Note: the PDK is modified. The flow below ran on ASAP7 with modified .lib files, in which the cells' delays, pin capacitances and power were randomly rescaled. The results are therefore not those of the original ASAP7. The other PDK files (.lef, .gds, wire RC) are unchanged.

==> src/rtl/fetch_pkg.sv <==
// Shared types for the instruction fetch queue: the queued entry layout and the decode NOP.
package fetch_pkg;

  localparam int unsigned FETCH_XLEN = 32;

  // Canonical RISC-V NOP (addi x0, x0, 0); decode substitutes it when the queue is empty.
  localparam logic [FETCH_XLEN-1:0] NOP_INSTR = 32'h0000_0013;

  typedef struct packed {
    logic [FETCH_XLEN-1:0] instr;
    logic [FETCH_XLEN-1:0] pc;
  } fetch_entry_t;

endpackage

==> src/rtl/fetch_queue_ptr.sv <==
// Mod-DEPTH queue pointer with synchronous reset, clear and increment.
module fetch_queue_ptr #(
  parameter  int unsigned DEPTH = 4,
  localparam int unsigned PTR_W = (DEPTH > 1) ? $clog2(DEPTH) : 1
) (
  input  logic             clk,
  input  logic             reset,
  input  logic             clr,
  input  logic             inc,
  output logic [PTR_W-1:0] ptr
);

  // Wrap by explicit compare so non-power-of-two depths work.
  always_ff @(posedge clk) begin
    if (reset || clr) begin
      ptr <= '0;
    end else if (inc) begin
      ptr <= (ptr == PTR_W'(DEPTH - 1)) ? '0 : ptr + PTR_W'(1);
    end
  end

endmodule

==> src/rtl/instr_fetch_queue.sv <==
// DEPTH-entry FIFO of fetched instructions tagged with their PC, between instruction
// memory and decode; valid/ready on both sides plus a flush for redirects.
module instr_fetch_queue
  import fetch_pkg::*;
#(
  parameter int unsigned XLEN  = 32,
  parameter int unsigned DEPTH = 4,
  parameter int unsigned CNT_W = $clog2(DEPTH + 1)
) (
  input  logic             clk,
  input  logic             reset,
  input  logic             flush,
  input  logic             enq_valid,
  output logic             enq_ready,
  input  logic [XLEN-1:0]  enq_instr,
  input  logic [XLEN-1:0]  enq_pc,
  output logic             deq_valid,
  input  logic             deq_ready,
  output logic [XLEN-1:0]  deq_instr,
  output logic [XLEN-1:0]  deq_pc,
  output logic [CNT_W-1:0] count
);

  localparam int unsigned PTR_W = $clog2(DEPTH);

  fetch_entry_t     mem [DEPTH];
  logic [PTR_W-1:0] rd_ptr;
  logic [PTR_W-1:0] wr_ptr;
  logic [CNT_W-1:0] count_q;
  logic             enq_fire;
  logic             deq_fire;

  // Ready depends on occupancy only, never on deq_ready.
  assign enq_ready = (count_q != CNT_W'(DEPTH));
  assign deq_valid = (count_q != '0);
  assign enq_fire  = enq_valid && enq_ready;
  assign deq_fire  = deq_valid && deq_ready;
  assign count     = count_q;

  fetch_queue_ptr #(.DEPTH(DEPTH)) u_wr_ptr (
    .clk   (clk),
    .reset (reset),
    .clr   (flush),
    .inc   (enq_fire),
    .ptr   (wr_ptr)
  );

  fetch_queue_ptr #(.DEPTH(DEPTH)) u_rd_ptr (
    .clk   (clk),
    .reset (reset),
    .clr   (flush),
    .inc   (deq_fire),
    .ptr   (rd_ptr)
  );

  always_ff @(posedge clk) begin
    if (enq_fire && !flush && !reset) begin
      mem[wr_ptr].instr <= enq_instr;
      mem[wr_ptr].pc    <= enq_pc;
    end
  end

  always_ff @(posedge clk) begin
    if (reset || flush) begin
      count_q <= '0;
    end else begin
      unique case ({enq_fire, deq_fire})
        2'b10:   count_q <= count_q + CNT_W'(1);
        2'b01:   count_q <= count_q - CNT_W'(1);
        default: count_q <= count_q;
      endcase
    end
  end

  always_comb begin
    deq_instr = '0;
    deq_pc    = '0;
    if (deq_valid) begin
      deq_instr = mem[rd_ptr].instr;
      deq_pc    = mem[rd_ptr].pc;
    end
  end

endmodule

==> config.mk <==
export PLATFORM = asap7
export DESIGN_NAME = instr_fetch_queue
export DESIGN_NICKNAME = d
export VERILOG_FILES = /design/src/rtl/fetch_pkg.sv /design/src/rtl/fetch_queue_ptr.sv /design/src/rtl/instr_fetch_queue.sv
export SDC_FILE = /design/constraint.sdc
export NUM_CORES = 1
export LEC_CHECK = 0
export BUFFER_PORTS_ARGS = -buffer_cell BUFx2_ASAP7_75t_R
export CELL_PAD_IN_SITES_DETAIL_PLACEMENT = 1
export CELL_PAD_IN_SITES_GLOBAL_PLACEMENT = 1
export CORE_MARGIN = 1.5
export CORE_UTILIZATION = 42
export CORNER = TC
export DETAILED_ROUTE_END_ITERATION = 10
export PLACE_DENSITY = 0.87
export SYNTH_ARGS = -nofsm -noshare
export SYNTH_HDL_FRONTEND = slang
export SYNTH_SLANG_ARGS = --single-unit
export TC_NLDM_LIB_FILES = /design/modified/asap7sc7p5t_AO_RVT_TT_nldm_211120.lib /design/modified/asap7sc7p5t_INVBUF_RVT_TT_nldm_220122.lib /design/modified/asap7sc7p5t_OA_RVT_TT_nldm_211120.lib /design/modified/asap7sc7p5t_SIMPLE_RVT_TT_nldm_211120.lib /design/modified/asap7sc7p5t_SEQ_RVT_TT_nldm_220123.lib
==> constraint.sdc <==
# times in ps, capacitances in fF
create_clock -name clk -period 270 [get_ports clk]
set_input_delay 54 -clock clk [delete_from_list [all_inputs] [get_ports clk]]
set_output_delay 54 -clock clk [all_outputs]
set_load 3 [all_outputs]
==> asap7_excerpts/config.mk <==
# From asap7/config.mk (excerpt)
# A value set with ?= is a default, which the design's own settings replace.
export DONT_USE_CELLS          = *x1p*_ASAP7* *xp*_ASAP7*
export DONT_USE_CELLS          += SDF* ICG*
export IO_PLACER_H             ?= M4
export IO_PLACER_V             ?= M5
export PLACE_DENSITY ?= 0.60
export MIN_ROUTING_LAYER       ?= M2
export MIN_CLK_ROUTING_LAYER   ?= M4
export MAX_ROUTING_LAYER       ?= M7
==> asap7_excerpts/tech.lef <==
# From asap7/lef/asap7_tech_1x_201209.lef (excerpt)
LAYER M1
  TYPE ROUTING ;
  DIRECTION VERTICAL ;
  PITCH 0.036 ;
  WIDTH 0.018 ;
END M1
LAYER M2
  TYPE ROUTING ;
  DIRECTION HORIZONTAL ;
  WIDTH 0.018 ;
  PITCH 0.045 0.036 ;
END M2
LAYER M3
  TYPE ROUTING ;
  DIRECTION VERTICAL ;
  PITCH 0.036 ;
  WIDTH 0.018 ;
END M3
LAYER M4
  TYPE ROUTING ;
  DIRECTION HORIZONTAL ;
  PITCH 0.048 ;
  WIDTH 0.024 ;
END M4
LAYER M5
  TYPE ROUTING ;
  DIRECTION VERTICAL ;
  PITCH 0.048 ;
  WIDTH 0.024 ;
END M5
LAYER M6
  TYPE ROUTING ;
  DIRECTION HORIZONTAL ;
  PITCH 0.064 ;
  WIDTH 0.032 ;
END M6
LAYER M7
  TYPE ROUTING ;
  DIRECTION VERTICAL ;
  PITCH 0.064 ;
  WIDTH 0.032 ;
  TYPE ROUTING ;
  DIRECTION VERTICAL ;
END M7
# From asap7/lef/asap7sc7p5t_28_R_1x_220121a.lef (excerpt)
SITE asap7sc7p5t
  CLASS CORE ;
  SIZE 0.054 BY 0.270 ;
END asap7sc7p5t
==> asap7_excerpts/setRC.tcl <==
# From asap7/setRC.tcl (excerpt)
# kohm/um and fF/um, for estimates until the routed wires are extracted.
set_layer_rc -layer M2 -resistance 4.62311E-02 -capacitance 1.84542E-01
set_layer_rc -layer M3 -resistance 3.63251E-02 -capacitance 1.53955E-01
set_layer_rc -layer M4 -resistance 2.03083E-02 -capacitance 1.89434E-01
set_layer_rc -layer M5 -resistance 1.93005E-02 -capacitance 1.71593E-01
set_layer_rc -layer M6 -resistance 1.18619E-02 -capacitance 1.76146E-01
set_layer_rc -layer M7 -resistance 1.25311E-02 -capacitance 1.47030E-01
set_wire_rc -signal -resistance 3.23151E-02 -capacitance 1.73323E-01
set_wire_rc -clock -resistance 5.13971E-02 -capacitance 1.44549E-01
==> asap7_excerpts/modified/cells.lib <==
/* modified .lib: these are not the original PDK's values */
/* Excerpt of the modified library that the flow read. Cells: for some kinds of gate, the type with
   the most total area after synthesis of the first run. Some cells of the worst setup path after
   layout of the first run are included. Delay tables are given for some arcs of that path, cut to
   the rows and columns near its slews and loads. Of an arc's conditions, only those that set its
   delay on the path are kept. Further tables are examples, with their first few index points only.
   All files have the units and conditions of the first. Other cells, attributes and tables are
   omitted. */
/* /design/modified/asap7sc7p5t_AO_RVT_TT_nldm_211120.lib (modified) */
library (asap7sc7p5t_AO_RVT_TT_nldm_211120) {
  delay_model : table_lookup;
  capacitive_load_unit (1,ff);
  leakage_power_unit : "1pW";
  time_unit : "1ps";
  voltage_unit : "1V";
  nom_voltage : 0.7;
  lu_table_template (delay_template_7x7_x1) {
    variable_1 : input_net_transition;
    variable_2 : total_output_net_capacitance;
  }
  power_lut_template (power_template_7x7_x1) {
    variable_1 : input_transition_time;
    variable_2 : total_output_net_capacitance;
  }
  cell (AO21x1_ASAP7_75t_R) {
    area : 0.08748;
    leakage_power () {
      value : 331.239;
    }
    pin (Y) {
      direction : output;
      function : "(A1 * A2) + (B)";
      timing () {
        related_pin : "A1";
        timing_sense : positive_unate;
        timing_type : combinational;
        cell_rise (delay_template_7x7_x1) {
          index_1 ("5, 10, 20");
          index_2 ("0.72, 1.44, 2.88");
          values ( \
            "12.6214, 15.0986, 19.6001", \
            "13.46, 15.9361, 20.4334", \
            "15.0005, 17.4792, 21.9856" \
          );
        }
      }
      internal_power () {
        related_pin : "B";
        when : "(!A1 * !A2)";
        rise_power (power_template_7x7_x1) {
          index_1 ("5, 10");
          index_2 ("0.72, 1.44, 2.88");
          values ( \
            "0.0646861, 0.0672806, 0.0694048", \
            "0.0620237, 0.0644717, 0.0666739" \
          );
        }
      }
    }
    pin (A1) {
      direction : input;
      capacitance : 0.467061;
    }
    pin (A2) {
      direction : input;
      capacitance : 0.478817;
    }
    pin (B) {
      direction : input;
      capacitance : 0.479419;
    }
  }
}
/* /design/modified/asap7sc7p5t_INVBUF_RVT_TT_nldm_220122.lib (modified) */
library (asap7sc7p5t_INVBUF_RVT_TT_nldm_211120) {
  lu_table_template (delay_template_7x7_x1) {
    variable_1 : input_net_transition;
    variable_2 : total_output_net_capacitance;
  }
  cell (BUFx12f_ASAP7_75t_R) {
    area : 0.26244;
    pin (Y) {
      direction : output;
      function : "A";
      timing () {
        related_pin : "A";
        timing_sense : positive_unate;
        timing_type : combinational;
        cell_rise (delay_template_7x7_x1) {
          index_1 ("20, 40");
          index_2 ("11.52, 23.04");
          values ( \
            "30.0532, 35.9994", \
            "36.5672, 42.6336" \
          );
        }
      }
    }
    pin (A) {
      direction : input;
      capacitance : 1.59316;
    }
  }
  cell (BUFx3_ASAP7_75t_R) {
    area : 0.08748;
    leakage_power () {
      value : 366.298;
    }
    pin (Y) {
      direction : output;
      function : "A";
    }
    pin (A) {
      direction : input;
      capacitance : 0.428121;
    }
  }
  cell (BUFx6f_ASAP7_75t_R) {
    area : 0.1458;
    pin (Y) {
      direction : output;
      function : "A";
      timing () {
        related_pin : "A";
        timing_sense : positive_unate;
        timing_type : combinational;
        cell_rise (delay_template_7x7_x1) {
          index_1 ("20, 40");
          index_2 ("2.88, 5.76, 11.52");
          values ( \
            "26.0377, 29.2145, 34.8125", \
            "32.6176, 35.8917, 41.5512" \
          );
        }
        cell_fall (delay_template_7x7_x1) {
          index_1 ("10, 20");
          index_2 ("2.88, 5.76");
          values ( \
            "23.3453, 26.3158", \
            "28.0637, 30.9921" \
          );
        }
      }
    }
    pin (A) {
      direction : input;
      capacitance : 0.817952;
    }
  }
  cell (INVx1_ASAP7_75t_R) {
    area : 0.04374;
    leakage_power () {
      value : 67.5296;
    }
    pin (Y) {
      direction : output;
      function : "!A";
      timing () {
        related_pin : "A";
        timing_sense : negative_unate;
        timing_type : combinational;
        cell_rise (delay_template_7x7_x1) {
          index_1 ("5, 10, 20");
          index_2 ("0.72, 1.44, 2.88");
          values ( \
            "5.80201, 8.26665, 13.0834", \
            "7.30746, 9.75736, 14.5428", \
            "9.73829, 12.8256, 17.7783" \
          );
        }
      }
    }
    pin (A) {
      direction : input;
      capacitance : 0.440149;
    }
  }
}
/* /design/modified/asap7sc7p5t_OA_RVT_TT_nldm_211120.lib (modified) */
library (asap7sc7p5t_OA_RVT_TT_nldm_211120) {
  lu_table_template (delay_template_7x7_x1) {
    variable_1 : input_net_transition;
    variable_2 : total_output_net_capacitance;
  }
  cell (OA211x2_ASAP7_75t_R) {
    area : 0.11664;
    leakage_power () {
      value : 258.267;
    }
    pin (Y) {
      direction : output;
      function : "(A1 * B * C) + (A2 * B * C)";
      timing () {
        related_pin : "B";
        timing_sense : positive_unate;
        timing_type : combinational;
        when : "(A1 * A2 * C)";
        cell_fall (delay_template_7x7_x1) {
          index_1 ("5, 10, 20");
          index_2 ("1.44, 2.88");
          values ( \
            "45.9679, 51.2198", \
            "48.2544, 53.5503", \
            "52.5779, 57.8483" \
          );
        }
      }
    }
    pin (A1) {
      direction : input;
      capacitance : 0.37095;
    }
    pin (A2) {
      direction : input;
      capacitance : 0.39285;
    }
    pin (B) {
      direction : input;
      capacitance : 0.299297;
    }
    pin (C) {
      direction : input;
      capacitance : 0.307385;
    }
  }
}
/* /design/modified/asap7sc7p5t_SIMPLE_RVT_TT_nldm_211120.lib (modified) */
library (asap7sc7p5t_SIMPLE_RVT_TT_nldm_211120) {
  lu_table_template (delay_template_7x7_x1) {
    variable_1 : input_net_transition;
    variable_2 : total_output_net_capacitance;
  }
  power_lut_template (power_template_7x7_x1) {
    variable_1 : input_transition_time;
    variable_2 : total_output_net_capacitance;
  }
  cell (AND3x1_ASAP7_75t_R) {
    area : 0.08748;
    leakage_power () {
      value : 158.193;
    }
    pin (Y) {
      direction : output;
      function : "(A * B * C)";
      timing () {
        related_pin : "A";
        timing_sense : positive_unate;
        timing_type : combinational;
        cell_rise (delay_template_7x7_x1) {
          index_1 ("5, 10");
          index_2 ("0.72, 1.44");
          values ( \
            "21.0271, 24.6582", \
            "22.271, 25.9476" \
          );
        }
      }
      internal_power () {
        related_pin : "C";
        rise_power (power_template_7x7_x1) {
          index_1 ("5, 10, 20");
          index_2 ("0.72, 1.44, 2.88");
          values ( \
            "0.0673049, 0.0702408, 0.0733964", \
            "0.0650916, 0.067893, 0.0710675", \
            "0.0618287, 0.0643704, 0.0659473" \
          );
        }
      }
    }
    pin (A) {
      direction : input;
      capacitance : 0.454111;
    }
    pin (B) {
      direction : input;
      capacitance : 0.425822;
    }
    pin (C) {
      direction : input;
      capacitance : 0.425263;
    }
  }
  cell (NAND2x1_ASAP7_75t_R) {
    area : 0.08748;
    leakage_power () {
      value : 116.781;
    }
    pin (Y) {
      direction : output;
      function : "(!A) + (!B)";
      timing () {
        related_pin : "B";
        timing_sense : negative_unate;
        timing_type : combinational;
        cell_fall (delay_template_7x7_x1) {
          index_1 ("20, 40");
          index_2 ("0.72, 1.44");
          values ( \
            "7.66185, 9.8316", \
            "9.67778, 12.6744" \
          );
        }
      }
    }
    pin (A) {
      direction : input;
      capacitance : 0.673324;
    }
    pin (B) {
      direction : input;
      capacitance : 0.673425;
    }
  }
  cell (NOR2x1_ASAP7_75t_R) {
    area : 0.08748;
    leakage_power () {
      value : 162.484;
    }
    pin (Y) {
      direction : output;
      function : "(!A * !B)";
      timing () {
        related_pin : "A";
        timing_sense : negative_unate;
        timing_type : combinational;
        cell_rise (delay_template_7x7_x1) {
          index_1 ("5, 10");
          index_2 ("0.72, 1.44");
          values ( \
            "10.8255, 14.098", \
            "12.5793, 15.8777" \
          );
        }
      }
    }
    pin (A) {
      direction : input;
      capacitance : 0.75102;
    }
    pin (B) {
      direction : input;
      capacitance : 0.762885;
    }
  }
  cell (OR3x1_ASAP7_75t_R) {
    area : 0.08748;
    leakage_power () {
      value : 210.415;
    }
    pin (Y) {
      direction : output;
      function : "(A) + (B) + (C)";
      timing () {
        related_pin : "A";
        timing_sense : positive_unate;
        timing_type : combinational;
        cell_rise (delay_template_7x7_x1) {
          index_1 ("5, 10, 20");
          index_2 ("0.72, 1.44");
          values ( \
            "9.71243, 11.9464", \
            "10.9357, 13.1655", \
            "13.0344, 15.2696" \
          );
        }
      }
    }
    pin (A) {
      direction : input;
      capacitance : 0.556018;
    }
    pin (B) {
      direction : input;
      capacitance : 0.519878;
    }
    pin (C) {
      direction : input;
      capacitance : 0.520147;
    }
  }
  cell (XNOR2x2_ASAP7_75t_R) {
    area : 0.16038;
    leakage_power () {
      value : 385.555;
    }
    pin (Y) {
      direction : output;
      function : "(A * B) + (!A * !B)";
      timing () {
        related_pin : "A";
        timing_sense : positive_unate;
        timing_type : combinational;
        when : "B";
        cell_rise (delay_template_7x7_x1) {
          index_1 ("5, 10");
          index_2 ("1.44, 2.88, 5.76");
          values ( \
            "29.2708, 34.2107, 42.6939", \
            "30.8141, 35.7533, 44.2383" \
          );
        }
      }
    }
    pin (A) {
      direction : input;
      capacitance : 0.924022;
    }
    pin (B) {
      direction : input;
      capacitance : 0.893331;
    }
  }
}
/* /design/modified/asap7sc7p5t_SEQ_RVT_TT_nldm_220123.lib (modified) */
library (asap7sc7p5t_SEQ_RVT_TT_nldm_220123) {
  lu_table_template (delay_template_7x7) {
    variable_1 : input_net_transition;
    variable_2 : total_output_net_capacitance;
  }
  power_lut_template (passive_power_template_7x1) {
    variable_1 : input_transition_time;
  }
  cell (DFFHQNx1_ASAP7_75t_R) {
    area : 0.2916;
    leakage_power () {
      value : 300.955;
    }
    pin (QN) {
      direction : output;
      function : "IQN";
    }
    pin (CLK) {
      direction : input;
      capacitance : 0.427262;
      internal_power () {
        when : "(!D * !QN)";
        fall_power (passive_power_template_7x1) {
          index_1 ("5, 10");
          values ( \
            "0.344302, 0.342243" \
          );
        }
      }
    }
    pin (D) {
      direction : input;
      capacitance : 0.50294;
    }
    ff (IQN,IQNN) {
      clocked_on : "CLK";
      next_state : "!D";
    }
  }
  cell (DFFHQNx3_ASAP7_75t_R) {
    area : 0.32076;
    pin (QN) {
      direction : output;
      function : "IQN";
      timing () {
        related_pin : "CLK";
        timing_sense : non_unate;
        timing_type : rising_edge;
        cell_rise (delay_template_7x7) {
          index_1 ("10, 20, 40");
          index_2 ("5.76, 11.52, 23.04");
          values ( \
            "55.3744, 64.1881, 78.2092", \
            "57.8009, 66.6138, 80.634", \
            "61.8801, 70.6929, 84.7148" \
          );
        }
      }
    }
    pin (CLK) {
      direction : input;
      capacitance : 0.427736;
    }
    pin (D) {
      direction : input;
      capacitance : 0.502812;
    }
    ff (IQN,IQNN) {
      clocked_on : "CLK";
      next_state : "!D";
    }
  }
}
The following results are with the modified .lib, not the original.
# --- The excerpt's cells in the synthesized netlist of the first run ---
synth_cells_by_type:
  columns: ["cell", "n", "total_area_um2"]
  rows:
  - ["DFFHQNx1", 265, 77.274]
  - ["AND3x1", 262, 22.920]
  - ["AO21x1", 257, 22.482]
  - ["OA211x2", 130, 15.163]
  - ["INVx1", 266, 11.635]
  - ["NAND2x1", 133, 11.635]
  - ["BUFx3", 73, 6.386]
  - ["BUFx6f", 36, 5.249]
  - ["BUFx12f", 2, 0.525]
  - ["XNOR2x2", 3, 0.481]
  - ["OR3x1", 4, 0.350]
  - ["NOR2x1", 2, 0.175]
  - ["other types (10)", 173, 15.571]
  - ["all cells", 1606, 189.846]

# --- Cell delays on the worst setup path of the routed design of the first run ---
# Extracted parasitics: loads include the wires, and delays are computed at the effective capacitance, not at the whole load.
layout_path_start:
  path_kind: "flip-flop to output port"
  launch_clock_arrival_ps: 127.1
layout_path_arcs:
  columns: ["cell", "arc", "edge_in_out", "input_wire_delay_ps", "in_slew_ps", "load_cap_fF", "cell_delay_ps"]
  rows:
  - ["DFFHQNx3", "CLK to QN", "rise to rise", 0.0, 17.2, 8.52, 61.1]
  - ["BUFx12f", "A to Y", "rise to rise", 0.2, 35.8, 12.03, 34.5]
  - ["BUFx6f", "A to Y", "rise to rise", 1.0, 21.1, 10.55, 33.8]
  - ["NAND2x1", "B to Y", "rise to fall", 1.3, 27.6, 0.83, 8.8]
  - ["OA211x2", "B to Y", "fall to fall", 0.1, 9.9, 0.50, 44.7]
  - ["OA21x2", "A2 to Y", "fall to fall", 0.0, 16.1, 1.34, 35.0]
  - ["BUFx6f", "A to Y", "fall to fall", 0.2, 14.3, 3.37, 25.7]
layout_path_end:
  arrival_ps: 374.2
  required_ps: 216.0
  slack_ps: -158.2

The following results are with the modified .lib, not the original.
==> results of run 1 <==
==> synth_stat cells <==
cell type / number / share of area (%)
AND2x2: 4 / 0.18
AND3x1: 262 / 12
AO21x1: 257 / 12
AOI21x1: 1 / 0.061
AOI22x1: 1 / 0.077
BUFx12f: 2 / 0.28
BUFx2: 81 / 3.1
BUFx3: 73 / 3.4
BUFx4f: 12 / 0.74
BUFx6f: 36 / 2.8
DFFHQNx1: 265 / 41
INVx1: 266 / 6.1
NAND2x1: 133 / 6.1
NAND2x2: 1 / 0.077
NAND3x1: 1 / 0.084
NOR2x1: 2 / 0.092
OA211x2: 130 / 8.0
OA21x2: 70 / 3.8
OAI21x1: 1 / 0.061
OR2x2: 1 / 0.046
OR3x1: 4 / 0.18
XNOR2x2: 3 / 0.25
==> path summary, 6_finish.rpt <==
check,to,slack (ps),cells after the start
max,deq_pc[23],-158,6
min,mem[1][56],9,5
max reg2reg,mem[3][17],-33,8
min reg2reg,mem[3][40],46,2
==> stage by stage <==
step	hold slack, ps	instance area (sq um)	util [%]
6_report	8.93	229	51.2
5_1_grt	0.0211	229	51.2
4_1_cts	1.18	220	49.1
3_5_place_dp	46.3	193	43.2
3_3_place_gp	46.1	193	43.2
2_1_floorplan	45.2	196	-
==> cells in the final DEF (no fill, tap or decap) <==
master    Yosys  final
INVx2         0      5
XNOR2x2       3      3
BUFx2        81    212
INVx1       266    262
DFFHQNx2      0      2
BUFx12f       2     42
BUFx4f       12      2
OA211x2     130    130
DFFHQNx3      0      1
OR3x1         4      4
AOI22x1       1      1
INVx4         0      1
BUFx6f       36    113
AND2x2        4      4
AND3x1      262    262
OA21x2       70     70
NOR2x1        2      2
AOI21x1       1      1
NAND2x1     133    131
INVx3         0      6
DFFHQNx1    265    262
NAND2x2       1      3
NAND3x2       0      1
BUFx10        0      1
BUFx3        73     21
OR2x2         1      1
BUFx8         0     40
BUFx4         0      5
AO21x1      257    257
OAI21x1       1      1
==> cells by family after synthesis <==
kind of cell,after synthesis,synth area share (%)
xor gates and xnor gates,3,0.253
buffers and inverters,470,16.4
AOI/OAI and AO/OA,460,23.8
and+or+nand+nor,408,18.9
DFF,265,40.7
==> registers in the layout, indices dropped and copies added (netlist names), named ones only <==
name / flops
mem: 256
u_rd_ptr.ptr: 2
u_wr_ptr.ptr: 2
count: 3
==> critical path, cell delays in order, from the launching register on <==
cell and delay [ps]:
DFFHQNx3 61, BUFx12f 35, BUFx6f 34, NAND2x1 9, OA211x2 45, OA21x2 35, BUFx6f 26
==> what timing repair did <==
item,4_1_cts,5_1_grt
resized for setup,157,152
pin swaps,34,122
endpoints found under the setup margin,69,100
endpoints found under the hold margin,264,19
cloned,8,16
setup buffers,5,7
hold buffers,134,10
==> routing by layer <==
metal  vias to the layer above  global-route usage [%]  share of wire, %
M3                         884                    20.9                51
M6                           0                       0                 0
M5                           0                    2.46               3.0
M1                        5656                       -                 -
M2                        8168                    21.5                37
M7                           -                       0                 0
M4                         155                    2.15               9.4
==> power by group <==
group | internal [mW] | switching (mW)
Clock | 0.536 | 0.399
Combinational | 0.216 | 0.196
Sequential | 0.827 | 0.0653
==> layout make-up <==
class	instances	area [sq um]	area share, %
Clock inverter	8	0.525	0.230
Multi-Input combinational cell	871	81.7	35.7
Inverter	266	11.8	5.14
Clock buffer	64	9.17	4.01
Sequential cell	265	77.3	33.8
Tap cell	156	4.55	1.99
Timing Repair Buffer	372	43.6	19.1
==> impl_metrics.toml, run 1 <==
[synthesis]
synth-seq-area-share_pct = 40.7
syn_avg_cell_area_sq_um = 0.118
synth_warnings = 1
synth.distinct_cells = 22
syn-num-nets = 1675
syn_inst = 1606
yosys_register_bits = 265
syn-cell-area_sq_um = 190

[setup_path]
path_class = "flop to output port"
startpoint_type = "flop"
arrival_ps = 374
critPathCaptureType = "output port"
worstPathRequired_ps = 216
critPathMaxFanout = 12
rr_startpoint = "count[1]"

[power_and_ir_drop]
power.density_nw_per_um2 = 9800
vdd_drop_max_mv = 4.92
p_leak_nw = 448
totalPowerFinal_mw = 2.24

[global_route]
grt_pass1_vias = 14000
overflow = 0
track_usage_pct = 9.70
grt_max_degree = 54
grt_pass1_wl_um = 7430

[timing]
fin_tns_setup_ps = -11976
setup_violations = 190
slew_viol_final = 0
rsz0062_at_grt = "yes"
skew_ps = 6.42
fin_crit_ps = 428
worstMarginPinSlew_ps = 89.6
slew_headroom_pct = 72.0
hold_viol = 0
setup_slack_ps = -158
fmax_mhz = 2340
period_share_pct = 159

[clock_tree]
clk_path_buf_depth = 3
root_buffer = "BUFx4"
cts_tree = "done"
path_clk_slew_ps = 17
cts_buffers = 43
htreeDepth = 2
clock_latency_ps = 127
cts_sinks = 265

[status]
status = "finished with violations"
violations = "negative setup slack"

[job]
maxCapViolations = 0

[route]
m4_wirelength_um = 485
finalWirelength_um = 5150
dr_wl_m3_um = 2620
drc = 0
via_per_inst = 7.42
wl_per_cell_um = 2.57
dr.pass1.iters = 4
route.vias.total = 14900
ant_nets = 0
drtIter0Drc = 310
wl_m2_um = 1890

[floorplanning]
ios = 138
core_sq_um = 447
start_util_pct = 42.5
die_w_um = 24.3
die_h_um = 24.3
die_area_sq_um = 589
rows = 78

[final_layout]
areaGrowthSynthToFinish_pct = 20.4
finalNetCount = 1888
layoutNonFillerInstCount = 2002
fillCellCount = 2990
insertedDiodeCount = 0
drive_gt1_share_pct = 35.9

[placed_design]
place_congestion = 0.531
dp_slack_ps = -41.4
dp_hpwl_um = 2850
dp_cells = 1750
io_buffers = 137

[worst_hold_path]
hold_class = "input port to flop"
min_from = "enq_instr[24]"
No activity file was read; power rests on OpenSTA's default activity.
==> inputs of run 2 (changes only) <==
--- a/config.mk
+++ b/config.mk
@@ -17,3 +17,4 @@
 export SYNTH_HDL_FRONTEND = slang
 export SYNTH_SLANG_ARGS = --single-unit
 export TC_NLDM_LIB_FILES = /design/modified/asap7sc7p5t_AO_RVT_TT_nldm_211120.lib /design/modified/asap7sc7p5t_INVBUF_RVT_TT_nldm_220122.lib /design/modified/asap7sc7p5t_OA_RVT_TT_nldm_211120.lib /design/modified/asap7sc7p5t_SIMPLE_RVT_TT_nldm_211120.lib /design/modified/asap7sc7p5t_SEQ_RVT_TT_nldm_220123.lib
+export TNS_END_PERCENT = 50
The following results are with the modified .lib, not the original.
==> impl_metrics.toml, run 2 (synthesis results as in run 1) <==
[timing]
setup_slack_ps = -160
setup_violations = 69
rsz0062_at_grt = "yes"
worstMarginPinSlew_ps = 102
slew_viol_final = 0
skew_ps = 5.91
period_share_pct = 159
fmax_mhz = 2330
fin_crit_ps = 430
hold_viol = 0
slew_headroom_pct = 68.0

[status]
violations = "negative setup slack"
status = "finished with violations"

[global_route]
grt_pass1_vias = 14100
grt_pass1_wl_um = 7330
grt_max_degree = 46
track_usage_pct = 9.48
overflow = 0

[setup_path]
ff2ff_path_depth = 5
rrSetupSlack_ps = 14
path_class = "flop to output port"
arrival_ps = 376
worstPathRequired_ps = 216
rr_startpoint = "count[0]"
critPathCaptureType = "output port"
critPathMaxFanout = 13
r2r_end = "mem[3][40]"
startpoint_type = "flop"

[floorplanning]
ios = 138
die_h_um = 24.3
die_area_sq_um = 589
die_w_um = 24.3
start_util_pct = 42.5
rows = 78
core_sq_um = 447

[route]
wl_m2_um = 1720
route.vias.total = 14300
drc = 0
finalWirelength_um = 4690
dr_wl_m3_um = 2380
ant_nets = 0
m4_wirelength_um = 448
drtIter0Drc = 338
dr.pass1.iters = 4
via_per_inst = 7.28
wl_per_cell_um = 2.38

[clock_tree]
cts_buffers = 43
root_buffer = "BUFx4"
htreeDepth = 2
cts_tree = "done"
clk_path_buf_depth = 3
path_clk_slew_ps = 17
clock_latency_ps = 126
cts_sinks = 265

[final_layout]
largest_register_ffs = 256
layoutNonFillerInstCount = 1968
final_cell_mix = "DFFHQNx1, INVx1, AND3x1"
largest-register = "mem"
drive_gt1_share_pct = 34.4
design_area_sq_um = 218
final_common_cell = "DFFHQNx1"
insertedDiodeCount = 0
finalNetCount = 1852
areaGrowthSynthToFinish_pct = 14.8

[power_and_ir_drop]
power.density_nw_per_um2 = 10200
vdd_drop_max_mv = 4.45
p_leak_nw = 392
totalPowerFinal_mw = 2.22

[worst_hold_path]
hold_path_end = "u_rd_ptr.ptr[0]"
min_from = "deq_ready"
hold_class = "input port to flop"
min_path_cells = 4

[placed_design]
dp_cells = 1749
dpl-instance-area_sq_um = 193
dp_hpwl_um = 2830
place_congestion = 0.528
io_buffers = 137

[job]
maxCapViolations = 0
-- run 2: changes by cell type in the layout (fill, tap and decap cells not counted), moves of 2 or more --
| cell | delta |
|---|---|
| BUFx2 | +34 |
| DFFHQNx1 | +2 |
| INVx3 | -3 |
| BUFx6f | -44 |
| BUFx3 | +2 |
| NAND2x1 | +2 |
| BUFx12f | -24 |
| NAND2x2 | -2 |
| DFFHQNx2 | -2 |
-- run 2: worst max-delay path, cell delays in order (launching register included) --
cell and delay [ps]:
DFFHQNx3 52, BUFx12f 32, BUFx4f 38, NAND2x1 7, OA211x2 44, OA21x2 35
BUFx3 30
-- run 2: area by class of cell --
type,instances,area [sq um]
clock inverters,7,0.452
multi-input cells,871,81.5
fillers,3027,229
flip-flops and latches,265,77.3
clock buffers,67,9.43
inverters,266,11.7
repair buffers,336,33.0
well taps,156,4.55
-- run 2: routing by layer --
metal | vias up | track usage [%] | part of all wire [%]
M1 | 5587 | - | -
M2 | 7817 | 20.7 | 37
M3 | 782 | 20.4 | 51
M4 | 149 | 2.61 | 9.5
M5 | 0 | 2.12 | 3.2
M6 | 0 | 0 | 0
M7 | - | 0 | 0
-- run 2: repair_timing --
action / CTS / global route
pin swaps: 14 / 3
setup buffers: 3 / 0
cloned: 6 / 2
endpoints found under the setup margin: 69 / 69
hold buffers: 133 / 1
hold endpoints to repair: 264 / 2
gates resized for setup: 92 / 20
-- run 2: report_power, final --
group          switching (mW)  internal [mW]
Clock                   0.392          0.547
Combinational           0.187          0.199
Sequential             0.0623          0.828
-- run 2: worst max-delay path by stage --
stage / slack (ps) / startpoint / to
2_1_floorplan: -6 / flop / deq_instr[0]
3_3_place_gp: -45 / flop / deq_pc[3]
3_5_place_dp: -45 / flop / deq_pc[3]
4_1_cts: -163 / flop / deq_pc[4]
5_1_grt: -181 / flop / deq_instr[3]
6_report: -160 / flop / deq_instr[14]
-- run 2: through the flow --
step	utilization, %	TNS [ps]	setup WS (ps)	hold WS [ps]
2_1_floorplan	-	-370	-6.04	45.2
3_3_place_gp	43.1	-2129	-44.8	46.1
3_5_place_dp	43.1	-2502	-45.0	46.3
4_1_cts	48.6	-10314	-163	0.898
5_1_grt	48.8	-11475	-181	0.275
6_report	48.8	-9975	-160	10.9
==> inputs of run 3 (changes only) <==
--- a/config.mk
+++ b/config.mk
@@ -9,10 +9,10 @@
 export CELL_PAD_IN_SITES_DETAIL_PLACEMENT = 1
 export CELL_PAD_IN_SITES_GLOBAL_PLACEMENT = 1
 export CORE_MARGIN = 1.5
-export CORE_UTILIZATION = 42
+export CORE_UTILIZATION = 51
 export CORNER = TC
 export DETAILED_ROUTE_END_ITERATION = 10
-export PLACE_DENSITY = 0.87
+export PLACE_DENSITY = 0.95
 export SYNTH_ARGS = -nofsm -noshare
 export SYNTH_HDL_FRONTEND = slang
 export SYNTH_SLANG_ARGS = --single-unit
==> constraint.sdc (replaced) <==
# times in ps, capacitances in fF
create_clock -name clk -period 550 [get_ports clk]
set_input_delay 110 -clock clk [delete_from_list [all_inputs] [get_ports clk]]
set_output_delay 110 -clock clk [all_outputs]
set_load 3 [all_outputs]
The following results are with the modified .lib, not the original.
==> impl_metrics.toml, run 3 (synthesis results as in run 1) <==
[status]
status = "completed"

[global_route]
grt_pass1_wl_um = 6770
grt_max_degree = 80
track_usage_pct = 10.2
grt_pass1_vias = 13200
overflow = 0

[timing]
rsz0062_at_grt = "no"
period_share_pct = 94.8
slew_headroom_pct = 42.1
slew_viol_final = 0
worstMarginPinSlew_ps = 185
setup_slack_ps = 28.7
setup_violations = 0
fin_crit_ps = 521
fin_tns_setup_ps = 0
hold_viol = 0
skew_ps = 7.53
fmax_mhz = 1920

[clock_tree]
htreeDepth = 2
cts_tree = "done"
cts_buffers = 42
ctsHoldBuffers = 0
clk_path_buf_depth = 3
root_buffer = "BUFx4"
clock_latency_ps = 123
cts_sinks = 265
path_clk_slew_ps = 18

[floorplanning]
start_util_pct = 51.4
ios = 138
rows = 71
die_w_um = 22.3
core_sq_um = 370
die_area_sq_um = 497
die_h_um = 22.3

[worst_hold_path]
hold_class = "input port to flop"
min_from = "enq_instr[15]"
hold_path_end = "mem[2][47]"
min_path_cells = 3

[setup_path]
arrival_ps = 411
r2r_end = "mem[3][12]"
rr_startpoint = "count[0]"
ff2ff_path_depth = 6
rrSetupSlack_ps = 201
path_class = "flop to output port"
startpoint_type = "flop"
critPathCaptureType = "output port"
critPathMaxFanout = 52
worstPathRequired_ps = 440

[route]
wl_per_cell_um = 2.43
ant_nets = 0
dr_wl_m3_um = 2140
m4_wirelength_um = 432
via_per_inst = 7.66
wl_m2_um = 1590
dr.pass1.iters = 4
drc = 0
finalWirelength_um = 4310
drtIter0Drc = 290
route.vias.total = 13600

[placed_design]
io_buffers = 137
dp_cells = 1705
dp_slack_ps = 134
place_congestion = 0.552
dp_hpwl_um = 2570

[power_and_ir_drop]
p_leak_nw = 325
power.density_nw_per_um2 = 5340
totalPowerFinal_mw = 1.06
vdd_drop_max_mv = 1.49

[final_layout]
fillCellCount = 2617
final_cell_mix = "INVx1, DFFHQNx1, AND3x1"
areaGrowthSynthToFinish_pct = 4.21
drive_gt1_share_pct = 27.1
finalNetCount = 1677
largest-register = "mem"
insertedDiodeCount = 0
layoutNonFillerInstCount = 1776
final_common_cell = "INVx1"
largest_register_ffs = 256

[job]
maxCapViolations = 0
[run 3: worst max-delay path by stage]
stage                    endpoint  slack, ps  cells past startpoint  from
floorplan               deq_pc[0]        210                      7  flop
global placement        deq_pc[6]        139                      5  flop
detailed placement      deq_pc[6]        134                      5  flop
CTS                    deq_pc[21]          1                      5  flop
global route        deq_instr[24]          8                      4  flop
finish              deq_instr[24]         29                      4  flop
[run 3: layout make-up]
cell class	count	area, sq um	share of cell area, %
well taps	142	4.14	2.09
repair buffers	162	13.7	6.95
inverters	266	11.6	5.89
flip-flops and latches	265	77.3	39.1
multi-input cells	871	81.5	41.2
clock buffers	64	9.14	4.62
clock inverters	6	0.379	0.192
[run 3: power breakdown]
| part | switching (mW) | internal [mW] |
|---|---|---|
| registers | 0.0308 | 0.406 |
| logic | 0.0897 | 0.0821 |
| clock network | 0.186 | 0.260 |
[run 3: critical path: stages (launching register included)]
cell and delay [ps]:
DFFHQNx3 79, BUFx6f 63, OA211x2 64, OA21x2 35, BUFx2 34
[run 3: through the flow]
step	hold WS (ps)	area (sq um)	util [%]
2_1_floorplan	45.2	190	-
3_3_place_gp	46.1	188	50.9
3_5_place_dp	46.3	188	50.9
4_1_cts	20.0	198	53.5
5_1_grt	13.6	198	53.5
6_report	25.2	198	53.5
[run 3: what timing repair did]
action	4_1_cts	5_1_grt
setup buffers	0	1
endpoints found under the setup margin	0	55
endpoints found under the hold margin	0	0
gates resized for setup	0	3
[run 3: routing by layer]
metal	track usage (%)	part of all wire, %
M2	22.5	37
M3	21.8	50
M4	2.75	10
M5	2.40	3.3
M6	0	0
M7	0	0
